[config.mk]
export PLATFORM = asap7
export DESIGN_NAME = instruction_fetch
export DESIGN_NICKNAME = d
export VERILOG_FILES = /design/src/rtl/instruction_fetch.sv
export SDC_FILE = /design/constraint.sdc
export NUM_CORES = 1
export LEC_CHECK = 0
export ABC_CLOCK_PERIOD_IN_PS = 250
export BUFFER_PORTS_ARGS = -buffer_cell BUFx2_ASAP7_75t_R
export CAP_MARGIN = 5
export CORE_ASPECT_RATIO = 1.2
export CORE_MARGIN = 1
export CORE_UTILIZATION = 30
export CORNER = BC
export CTS_CLUSTER_SIZE = 14
export DETAILED_ROUTE_END_ITERATION = 7
export HOLD_SLACK_MARGIN = 5.0
export PLACE_DENSITY = 0.52
export SYNTH_ARGS = -nofsm -noshare
export SYNTH_HDL_FRONTEND = slang
export SYNTH_SLANG_ARGS = --single-unit
[constraint.sdc]
# times in ps, capacitances in fF
create_clock -name clk_i -period 250 [get_ports clk_i]
set_input_delay 25 -clock clk_i [delete_from_list [all_inputs] [get_ports clk_i]]
set_output_delay 25 -clock clk_i [all_outputs]
set_load 1 [all_outputs]
[src/rtl/instruction_fetch.sv]
// Instruction fetch front end: owns the PC, issues one-cycle-latency memory reads,
// buffers returned words in a 2-entry queue and handles redirects and HALT.
module instruction_fetch #(
    parameter int          ADDR_W      = 10,
    parameter logic [31:0] RESET_PC    = 32'h0,
    parameter logic [7:0]  HALT_OPCODE = 8'h0F
) (
    input  logic        clk_i,
    input  logic        resetn_i,
    output logic [31:0] mem_addr_o,
    input  logic [31:0] mem_inst_i,
    input  logic        redirect_i,
    input  logic [31:0] redirect_pc_i,
    output logic        out_valid_o,
    input  logic        out_ready_i,
    output logic [31:0] out_inst_o,
    output logic [31:0] out_pc_o,
    output logic        halted_o
);

    typedef enum logic {
        ST_FETCH = 1'b0,
        ST_HALT  = 1'b1
    } state_t;

    state_t            state_q;
    logic [ADDR_W-1:0] pc_q;
    logic              inflight_q;
    logic [ADDR_W-1:0] inflight_pc_q;
    logic [1:0]        count_q;
    logic [31:0]       head_inst_q;
    logic [ADDR_W-1:0] head_pc_q;
    logic [31:0]       tail_inst_q;
    logic [ADDR_W-1:0] tail_pc_q;

    logic       pop;
    logic       ret;
    logic       halt_det;
    logic       issue;
    logic [2:0] occupancy;
    logic [1:0] count_d;
    logic       head_from_tail;
    logic       head_from_mem;
    logic       tail_from_mem;

    // Only the low ADDR_W bits of the redirect target address memory.
    logic unused_redirect_bits;
    assign unused_redirect_bits = ^redirect_pc_i[31:ADDR_W];

    assign mem_addr_o  = {{(32-ADDR_W){1'b0}}, pc_q};
    assign out_valid_o = (count_q != 2'd0);
    assign out_inst_o  = head_inst_q;
    assign out_pc_o    = {{(32-ADDR_W){1'b0}}, head_pc_q};
    assign halted_o    = (state_q == ST_HALT);

    always_comb begin
        pop       = out_valid_o & out_ready_i;
        ret       = inflight_q & ~redirect_i;
        halt_det  = ret & (mem_inst_i[31:24] == HALT_OPCODE);
        occupancy = {1'b0, count_q} + {2'b00, inflight_q};
        // Words already queued or in flight must fit once this cycle's pop is taken.
        issue     = (state_q == ST_FETCH) & ~redirect_i & ~halt_det
                  & (occupancy < (3'd2 + {2'b00, pop}));

        count_d = count_q;
        if (pop && !ret) begin
            count_d = count_q - 2'd1;
        end else if (!pop && ret) begin
            count_d = count_q + 2'd1;
        end

        head_from_tail = pop & (count_q == 2'd2);
        head_from_mem  = ret & ((count_q == 2'd0) | ((count_q == 2'd1) & pop));
        tail_from_mem  = ret & (((count_q == 2'd1) & ~pop) | ((count_q == 2'd2) & pop));
    end

    always_ff @(posedge clk_i or negedge resetn_i) begin
        if (!resetn_i) begin
            state_q       <= ST_FETCH;
            pc_q          <= RESET_PC[ADDR_W-1:0];
            inflight_q    <= 1'b0;
            inflight_pc_q <= '0;
            count_q       <= 2'd0;
            head_inst_q   <= '0;
            head_pc_q     <= '0;
            tail_inst_q   <= '0;
            tail_pc_q     <= '0;
        end else if (redirect_i) begin
            state_q    <= ST_FETCH;
            pc_q       <= redirect_pc_i[ADDR_W-1:0];
            inflight_q <= 1'b0;
            count_q    <= 2'd0;
        end else begin
            inflight_q <= issue;
            if (issue) begin
                pc_q          <= pc_q + 1'b1;
                inflight_pc_q <= pc_q;
            end
            if (halt_det) begin
                state_q <= ST_HALT;
            end

            count_q <= count_d;
            if (head_from_tail) begin
                head_inst_q <= tail_inst_q;
                head_pc_q   <= tail_pc_q;
            end else if (head_from_mem) begin
                head_inst_q <= mem_inst_i;
                head_pc_q   <= inflight_pc_q;
            end
            if (tail_from_mem) begin
                tail_inst_q <= mem_inst_i;
                tail_pc_q   <= inflight_pc_q;
            end
        end
    end

endmodule

### Word level (Yosys, flattened, before mapping)

Cells that the tools add are included.

| storage, ports and cells | value |
|---|---|
| register bits after elaboration | 108 |
| bits of input ports | 68 |
| output and inout bits | 98 |
| word-level logic and storage cells | 60 |

| operators by class | value |
|---|---|
| add/subtract/negate cells | 5 |
| $lt $le $gt $ge | 1 |
| equality and inequality tests | 3 |
| multiplexer cells | 12 |
| bitwise logic cells | 17 |
| reduce and logical (&&, ||, !) cells | 13 |

Operators by type and width:

| cell | count |
|---|---|
| two-way mux 32 bit | 2 |
| two-way mux 10 bit | 4 |
| AND 1 bit | 11 |
| adder 10 x 1 -> 10 bit, second input constant | 1 |
| equality test 8 x 4 -> 1 bit, second input constant | 1 |
| nonzero test 2 bit | 4 |
| two-way mux 2 bit | 3 |
| AND reduction 2 bit | 3 |
| inverter 1 bit | 4 |
| adder 2 x 1 -> 3 bit | 1 |
| adder 2 x 1 -> 3 bit, first input constant | 1 |
| less-than comparator 3 bit | 1 |
| two-way mux 1 bit | 3 |
| nonzero test 3 bit | 1 |
| adder 2 x 1 -> 2 bit, second input constant | 1 |
| equality test 2 x 1 -> 1 bit, second input constant | 1 |
| equality test 2 bit, second input constant | 1 |
| logical AND 1 bit | 2 |
| zero test 1 bit | 2 |
| zero test 2 bit | 1 |
| OR 1 bit | 2 |
| subtractor 2 x 1 -> 2 bit, second input constant | 1 |

### Logic depth before layout (Yosys ltp)

Gate-level depths: netlist of run 1.

| logic depth | value |
|---|---|
| depth after elaboration | 8 |
| mapped depth | 7 |

### Worst setup path after synthesis of run 1

No wires, ideal clock.

| timing | value |
|---|---|
| path kind | register to register |
| from | register pc_q[2] |
| to | register pc_q[9] |
| library setup time | 15.3 ps |
| data arrival time | 183.1 ps |
| data required time | 234.7 ps |
| path slack | 51.5 ps |
| cell stages (with the launch flop) | 6 |
| buffers on the path | 0 |
| period minus slack after synthesis | 198.5 ps |
| cells stage by stage | DFFASRHQNx1 -> OR5x1 -> OR4x1 -> OR3x1 -> AO22x1 -> NAND3x1 |

| on the way | value |
|---|---|
| longest elaborated chain between the ends | 3 |

RTL lines:

| what | RTL line | source |
|---|---|---|
| from (decl) | 27 | `logic [ADDR_W-1:0] pc_q;` |
| from (signal assigned) | 80 | `pc_q <= RESET_PC[ADDR_W-1:0];` |
| from (signal assigned) | 90 | `pc_q <= redirect_pc_i[ADDR_W-1:0];` |
| from (signal assigned) | 96 | `pc_q <= pc_q + 1'b1;` |
| adder 10 x 1 -> 10 bit | 96 |  |
| two-way mux 10 bit | 95 | `if (issue) begin` |
| two-way mux 10 bit | 88 | `end else if (redirect_i) begin` |

No other way between the ends. The select of a mux whose other input is x is not followed.
A chain may end at the register's enable or synchronous reset.

### Worst setup path in the final report of run 1

| timing | value |
|---|---|
| from | register count_q[1] |
| to | register tail_inst_q[2] |

| on the way | value |
|---|---|
| longest elaborated chain between the ends | 7 |
| elaborated cells between the ends (all ways) | 10 |
| those cells by class | 2 x eq/ne; 6 x bitwise; 2 x reduce/logical |

RTL lines:

| what | RTL line | source |
|---|---|---|
| from (decl) | 30 | `logic [1:0] count_q;` |
| from (signal assigned) | 103 | `count_q <= count_d;` |
| nonzero test 2 bit | 51 | `assign out_valid_o = (count_q != 2'd0);` |
| AND 1 bit | 57 | `pop = out_valid_o & out_ready_i;` |
| inverter 1 bit | 74 | `tail_from_mem = ret & (((count_q == 2'd1) & ~pop) \| ((count_q == 2'd2) & pop));` |
| AND 1 bit | 74 |  |
| OR 1 bit (*) | 74 |  |
| AND 1 bit (*) | 74 |  |
| AND reduction 2 bit (no source line) (*) | n/a |  |
| to (signal assigned) | 112 | `tail_inst_q <= mem_inst_i;` |
| to (decl) | 33 | `logic [31:0] tail_inst_q;` |

Mark *: on every way between the ends. The rest lies on a longest branch, timed or not.

==> impl_results.md, run 1 <==
- Top-count cell post-synth: DFFASRHQNx1
- Number of synthesized register bits: approximately 110
- Die X-Extent: roughly 17 um
- Adder-Cell Fraction of Synth Area: 0
- Final worst slack: approximately 17 ps
- PwrDens: between 20,000 and 25,000 nW/um2
- CP Cell Sequence: INVx1 > NAND3x2 > AOI21x1 > BUFx24 > NOR2x1 > AO21x1
- Fin. max-slew vios: 0
- Ys async rst share: 1.00
- Worst EP arrival: 270 ps
- Antenna Cells: 0
- Crit Path Class: register to register
- Unrepaired setup endpoints after global routing: no
- TNS Setup: 0 ps
- Mapped cell area: 82.5 um2
- DR vias: a little under 6,000
- Largest family of logic cells by synthesized area: compound AO/OA/AOI/OAI gates
- Clk slew on worst S/H paths: 22 ps
- Post-Synthesis Cells: ~570
- Worst path bufs/invs: 2
- Yosys top cell by area: DFFASRHQNx1
- Area grow syn2layout: 26.3%
- CTS H-Tree Depth: 3
- Routed WL per cell: about 1.8 um
- Power, Total: between 2000 and 2500 uW
- Multi-input gate area: about 33 um2
- Post-route ant nets: 0
- PostCTS Resize Cnt: 0
- Sequential share of the synthesized area: 0.496
- CORE AREA: around 270 um2
- # IOs: ~170
- Hold Vio Cnt, Final: 0
- CP Data Required Time: between 200 and 300 ps
- TritonCTS clock tree: done
- Share of the synthesized area in the top cell type: 0.496
- Clock Path Buffers: 2
- Synth warnings: 1
- Max cap viols: 0
- FMAX: roughly 4.3 GHz
- Slew margin rel.: 0.592
- Clock Skew: between 4 and 5 ps
- Tmin final: 233 ps
- Crit end category: register
- Layout fillers: 1,429
- First-pass GRT wire length: 2810 um
- First-pass DRT Iterations: 3
- Port Buffers: 99
- Area occupied by registers: just over 40 um2
- Mean area per synthesized cell: ~0.14 um2
- Final core utilization: 0.388
- Tightest Pin Transition: approximately 130 ps
- Outcome: finished, final reports clean
- Tightest Hold Check Type: input pin to async pin
- Share of layout cells above drive strength 1: 0.365
- Total CTS buffers: 9
- DP Worst Slack: a little over 30 ps
- Initial Utilization: 0.307
- Synth area leaders: DFFASRHQNx1, AOI21x1, BUFx2, OA211x2, AO21x1
- Top post-synthesis cells by count: DFFASRHQNx1, BUFx2, INVx1, AOI21x1, OA211x2
- Max stage delay on crit path: roughly 57 ps
- LEAKAGE: approximately 0.049 uW
- Primary FF master, synth: DFFASRHQNx1
- Gr usage total: 0.0625
- Crit-path slowest cell: DFFASRHQNx1
- Congestion Overflow GR: 0
- Drt drc: 0
- Clk sink count: 108
- Clk root buf: BUFx4
- Worst-path fanout max: 72
- Kind of cell adding the most delay to the critical path: flip-flops
- Largest net degree at the start of global routing: 73
- Simple-Gate Fraction of Synth Area: 0.173
- Postcts setup bufs: 0
- Die Span Y: about 20 um
- Final Non-Filler Cells: 990
- Post-synth cell types: 29
- # rows: between 60 and 70
- Worst vdd ir: 4.94 mV
- Die area: between 300 and 400 um2
- Hold buffers post-CTS: 78
- Via-to-Cell Ratio: approximately 6
- Setup Viol. Count Final: 0
- HPWL reported at the end of detailed placement: between 1000 and 1500 um
- Iteration-0 DRC Markers: 69
- Final Cycle Share: 0.932
- Global placer's final weighted congestion: around 0.53
- Critical path startpoint category: register
- Placed Cells: 894
- Post-synthesis xor/xnor area fraction: 0.00194
- Total Nets Final: about 920
- Vias in the first global route: between 5,000 and 6,000
- Post-Route WL: approximately 1800 um
- Clock Latency Late Sink: about 52 ps
- Area fraction in compound gates after synthesis: 0.224
[cell families after synthesis]
kind of cell	count (synthesis)
AOI/OAI and AO/OA	168
xor gates and xnor gates	1
buffers and inverters	141
DFF	108
other	2
and+or+nand+nor	154
[placed cells by master (no fill, tap or decap), types with 2 or more instances in the layout]
| cell type | netlist | routed |
|---|---|---|
| BUFx6f | 0 | 6 |
| NAND3x1 | 3 | 3 |
| OAI21x1 | 13 | 13 |
| AO22x1 | 3 | 3 |
| BUFx3 | 5 | 11 |
| AND4x1 | 6 | 6 |
| OA21x2 | 13 | 13 |
| AOI21x1 | 54 | 54 |
| NOR2x1 | 34 | 34 |
| OR2x2 | 7 | 7 |
| BUFx4 | 0 | 9 |
| OR3x1 | 17 | 17 |
| AND2x2 | 36 | 36 |
| AO21x1 | 39 | 39 |
| BUFx12 | 0 | 2 |
| BUFx2 | 73 | 181 |
| OR4x1 | 13 | 13 |
| OA211x2 | 42 | 42 |
| TIEHIx1 | 1 | 108 |
| AOI211x1 | 2 | 2 |
| DFFASRHQNx1 | 108 | 108 |
| NAND2x1 | 34 | 34 |
| TIELOx1 | 1 | 44 |
| INVx1 | 62 | 62 |
[stage by stage]
stage / hold WS (ps) / cell area, um2
floorplan: 8.10 / 89.1
global placement: 38.0 / 96.5
detailed placement: 38.3 / 96.5
CTS: 5.34 / 104
global route: 5.09 / 104
finish: 2.65 / 104
[sequential cells by signal (all words and copies together) (netlist names)]
signal         cells
inflight_pc_q     10
head_pc_q         10
inflight_q         1
halted_o           1
tail_inst_q       32
count_q            2
out_inst_o        32
pc_q              10
tail_pc_q         10
[cell type report]
type	count	area share
Clock buffer	14	0.0164
Clock inverter	2	0.00168
Inverter	62	0.0260
Multi-Input combinational cell	323	0.316
Sequential cell	108	0.393
Tap cell	132	0.0369
Tie cell	152	0.0638
Timing Repair Buffer	197	0.147
[worst reg2reg max path, stage delays in order (launching register included)]
cell,delay (ps)
DFFASRHQNx1,57
INVx1,23
NAND3x2,24
AOI21x1,19
BUFx24,26
NOR2x1,55
AO21x1,15
[power breakdown]
part | switching (uW) | leakage, uW | internal [uW]
clock | 216 | 0.00151 | 174
sequential | 212 | 0.0130 | 993
combinational | 344 | 0.0347 | 423
[routing by layer]
layer  global-route usage  wire [um]
M7                      0          0
M6                      0          0
M5                 0.0247         80
M4                 0.0148        103
M3                  0.124        850
M2                  0.143        723
[worst paths after layout]
check                                              start                          to  slack, ps  cells past startpoint
worst max-delay path              count_q[1]$_DFFE_PN0P_  tail_inst_q[2]$_DFFE_PN0P_         17                      6
worst max register to register    count_q[1]$_DFFE_PN0P_  tail_inst_q[2]$_DFFE_PN0P_         17                      6
worst min-delay path                            resetn_i  out_inst_o[20]$_DFFE_PN0P_          3                      2
worst min register to register  head_pc_q[5]$_DFFE_PN0P_    head_pc_q[5]$_DFFE_PN0P_         38                      1
max in group asynchronous                       resetn_i         pc_q[5]$_DFFE_PN0P_        170                      3
min in group clk_i                      redirect_pc_i[9]         pc_q[9]$_DFFE_PN0P_          9                      5
(Power assumes the default switching activity.)
==> run 2, diff against run 1 <==
==> constraint.sdc (replaced) <==
# times in ps, capacitances in fF
create_clock -name clk_i -period 250 [get_ports clk_i]
set_input_delay 50 -clock clk_i [delete_from_list [all_inputs] [get_ports clk_i]]
set_output_delay 50 -clock clk_i [all_outputs]
set_load 1 [all_outputs]
==> impl_results.md, run 2 (synthesis results as in run 1) <==
- Crit end category: register
- Tmin final: 224 ps (-8.85 ps)
- Post-Route WL: 1710 um (-2.6%)
- Fin. max-slew vios: 0 (unchanged)
- Antenna Cells: 0 (unchanged)
- Tightest Hold Check Type: input pin to register
- Critical path startpoint category: register
- Area grow syn2layout: 19.7%
- Share of layout cells above drive strength 1: 0.299 (-0.0662)
- Setup Viol. Count Final: 0 (unchanged)
- Most frequent cells in the layout: DFFASRHQNx1, TIEHIx1, BUFx2, INVx1, AOI21x1
- Gr usage total: 0.0601 (-0.00247)
- TNS Setup: 0 ps (unchanged)
- Worst EP arrival: 262 ps (-7 ps)
- FMAX: 4.46 GHz (+3.9%)
- Post-route ant nets: 0 (unchanged)
- Die X-Extent: 17.1 um (unchanged)
- Worst vdd ir: 5.14 mV (+3.9%)
- HPWL reported at the end of detailed placement: 1190 um (-1.2%)
- PostCTS Resize Cnt: 0 (unchanged)
- Port Buffers: 99 (unchanged)
- CTS H-Tree Depth: 3 (unchanged)
- Hold buffers post-CTS: 1 (-99%)
- M4 wire len: 103 um (unchanged)
- PwrDens: 23,600 nW/um2 (+4.3%)
- Largest net degree at the start of global routing: 51 (-30%)
- Postcts setup bufs: 0 (unchanged)
- # IOs: 166 (unchanged)
- CORE AREA: 268 um2 (unchanged)
- Routed WL per cell: 1.88 um (+6.1%)
- First-pass DRT Iterations: 4 (+1)
- M2 wire length: 737 um (+1.9%)
- Wire length on M3: 801 um (-5.8%)
- Total Nets Final: 840 (-8.8%)
- Congestion Overflow GR: 0 (unchanged)
- LEAKAGE: 0.0451 uW (-8.3%)
- Fin Hold WS: 6.94 ps (+4.29 ps)
- Die area: 346 um2 (unchanged)
- Outcome: finished, final reports clean
- Die Span Y: 20.2 um (unchanged)
- Unrepaired setup endpoints after global routing: no
- Drt drc: 0 (unchanged)
- Slew margin rel.: 0.717 (+0.125)
- Via-to-Cell Ratio: 6.26 (+4.9%)
- Hold Vio Cnt, Final: 0 (unchanged)
- Global placer's final weighted congestion: 0.523 (-0.80%)
- TritonCTS clock tree: done
- Clk sink count: 108 (unchanged)
- Clock Path Buffers: 2 (unchanged)
- Vias in the first global route: 5,221 (-5.8%)
- Max cap viols: 0 (unchanged)
- Clock Latency Late Sink: 52 ps (about the same)
- Tightest Pin Transition: 90.6 ps (-39.9 ps)
- Total CTS buffers: 9 (unchanged)
- Final Cycle Share: 0.896 (-0.0354)
- Clk slew on worst S/H paths: 31 ps (+8 ps)
- Worst-path fanout max: 42 (-42%)
- Crit Path Class: register to register
- Initial Utilization: 0.307 (unchanged)
- Clock Skew: 5.23 ps (+0.669 ps)
- # rows: 66 (unchanged)
- Iteration-0 DRC Markers: 97 (+41%)
- DR vias: 5,686 (-3.7%)
- Clk root buf: BUFx4
- First-pass GRT wire length: 2720 um (-3.2%)
- CP Data Required Time: 288 ps (about the same)
run 2: changes by cell type in the layout (fill, tap and decap cells not counted), sizes merged:
cell and change:
BUF -85, CKINVDC +4
run 2: path summary, 6_finish.rpt:
check	start	to	slack [ps]	depth (start not counted)
worst min-delay path	mem_inst_i[26]	tail_inst_q[26]$_DFFE_PN0P_	7	2
min in group asynchronous	resetn_i	out_inst_o[21]$_DFFE_PN0P_	14	2
worst min register to register	head_pc_q[4]$_DFFE_PN0P_	head_pc_q[4]$_DFFE_PN0P_	38	1
worst max register to register	count_q[0]$_DFFE_PN0P_	out_inst_o[3]$_DFFE_PN0P_	26	6
worst max-delay path	count_q[0]$_DFFE_PN0P_	out_inst_o[3]$_DFFE_PN0P_	26	6
max in group asynchronous	resetn_i	tail_pc_q[8]$_DFFE_PN0P_	161	3
run 2: layout make-up:
| cell class | instances | area, um2 |
|---|---|---|
| Fill cell | 1416 | 170 |
| Clock buffer | 10 | 1.15 |
| Tap cell | 132 | 3.85 |
| Sequential cell | 108 | 40.9 |
| Tie cell | 152 | 6.65 |
| Inverter | 62 | 2.71 |
| Timing Repair Buffer | 116 | 9.04 |
| Multi-Input combinational cell | 323 | 32.9 |
| Clock inverter | 6 | 1.53 |
run 2: stage by stage:
stage               total power (uW)  setup slack [ps]   util  area [um2]  cells
detailed placement              1970              31.1  0.358        96.0    892
global route                    2430              17.9  0.368        98.8    909
floorplan                       1760              50.2      -        89.1    724
global placement                1960              31.2  0.358        96.0    892
finish                          2330              25.9  0.368        98.8    909
CTS                             2350              30.2  0.368        98.8    909
run 2: routing by layer:
layer,track usage,vias to the layer above,part of all wire
M6,0,0,0
M1,-,2109,-
M5,0.0180,0,0.040
M2,0.145,3231,0.43
M3,0.115,261,0.47
M4,0.0175,85,0.060
M7,0,-,0
run 2: where the power goes:
part	total, uW	internal (uW)	leakage [uW]	switching, uW
Combinational	735	398	0.0306	337
Clock	394	140	0.00152	253
Sequential	1210	993	0.0130	212
run 2: worst max-delay path: stages, from the launching register on:
cell	delay [ps]
DFFASRHQNx1	70
OAI21x1	26
OR2x2	21
AOI21x1	8
BUFx6f	24
OA211x2	39
AOI21x1	10
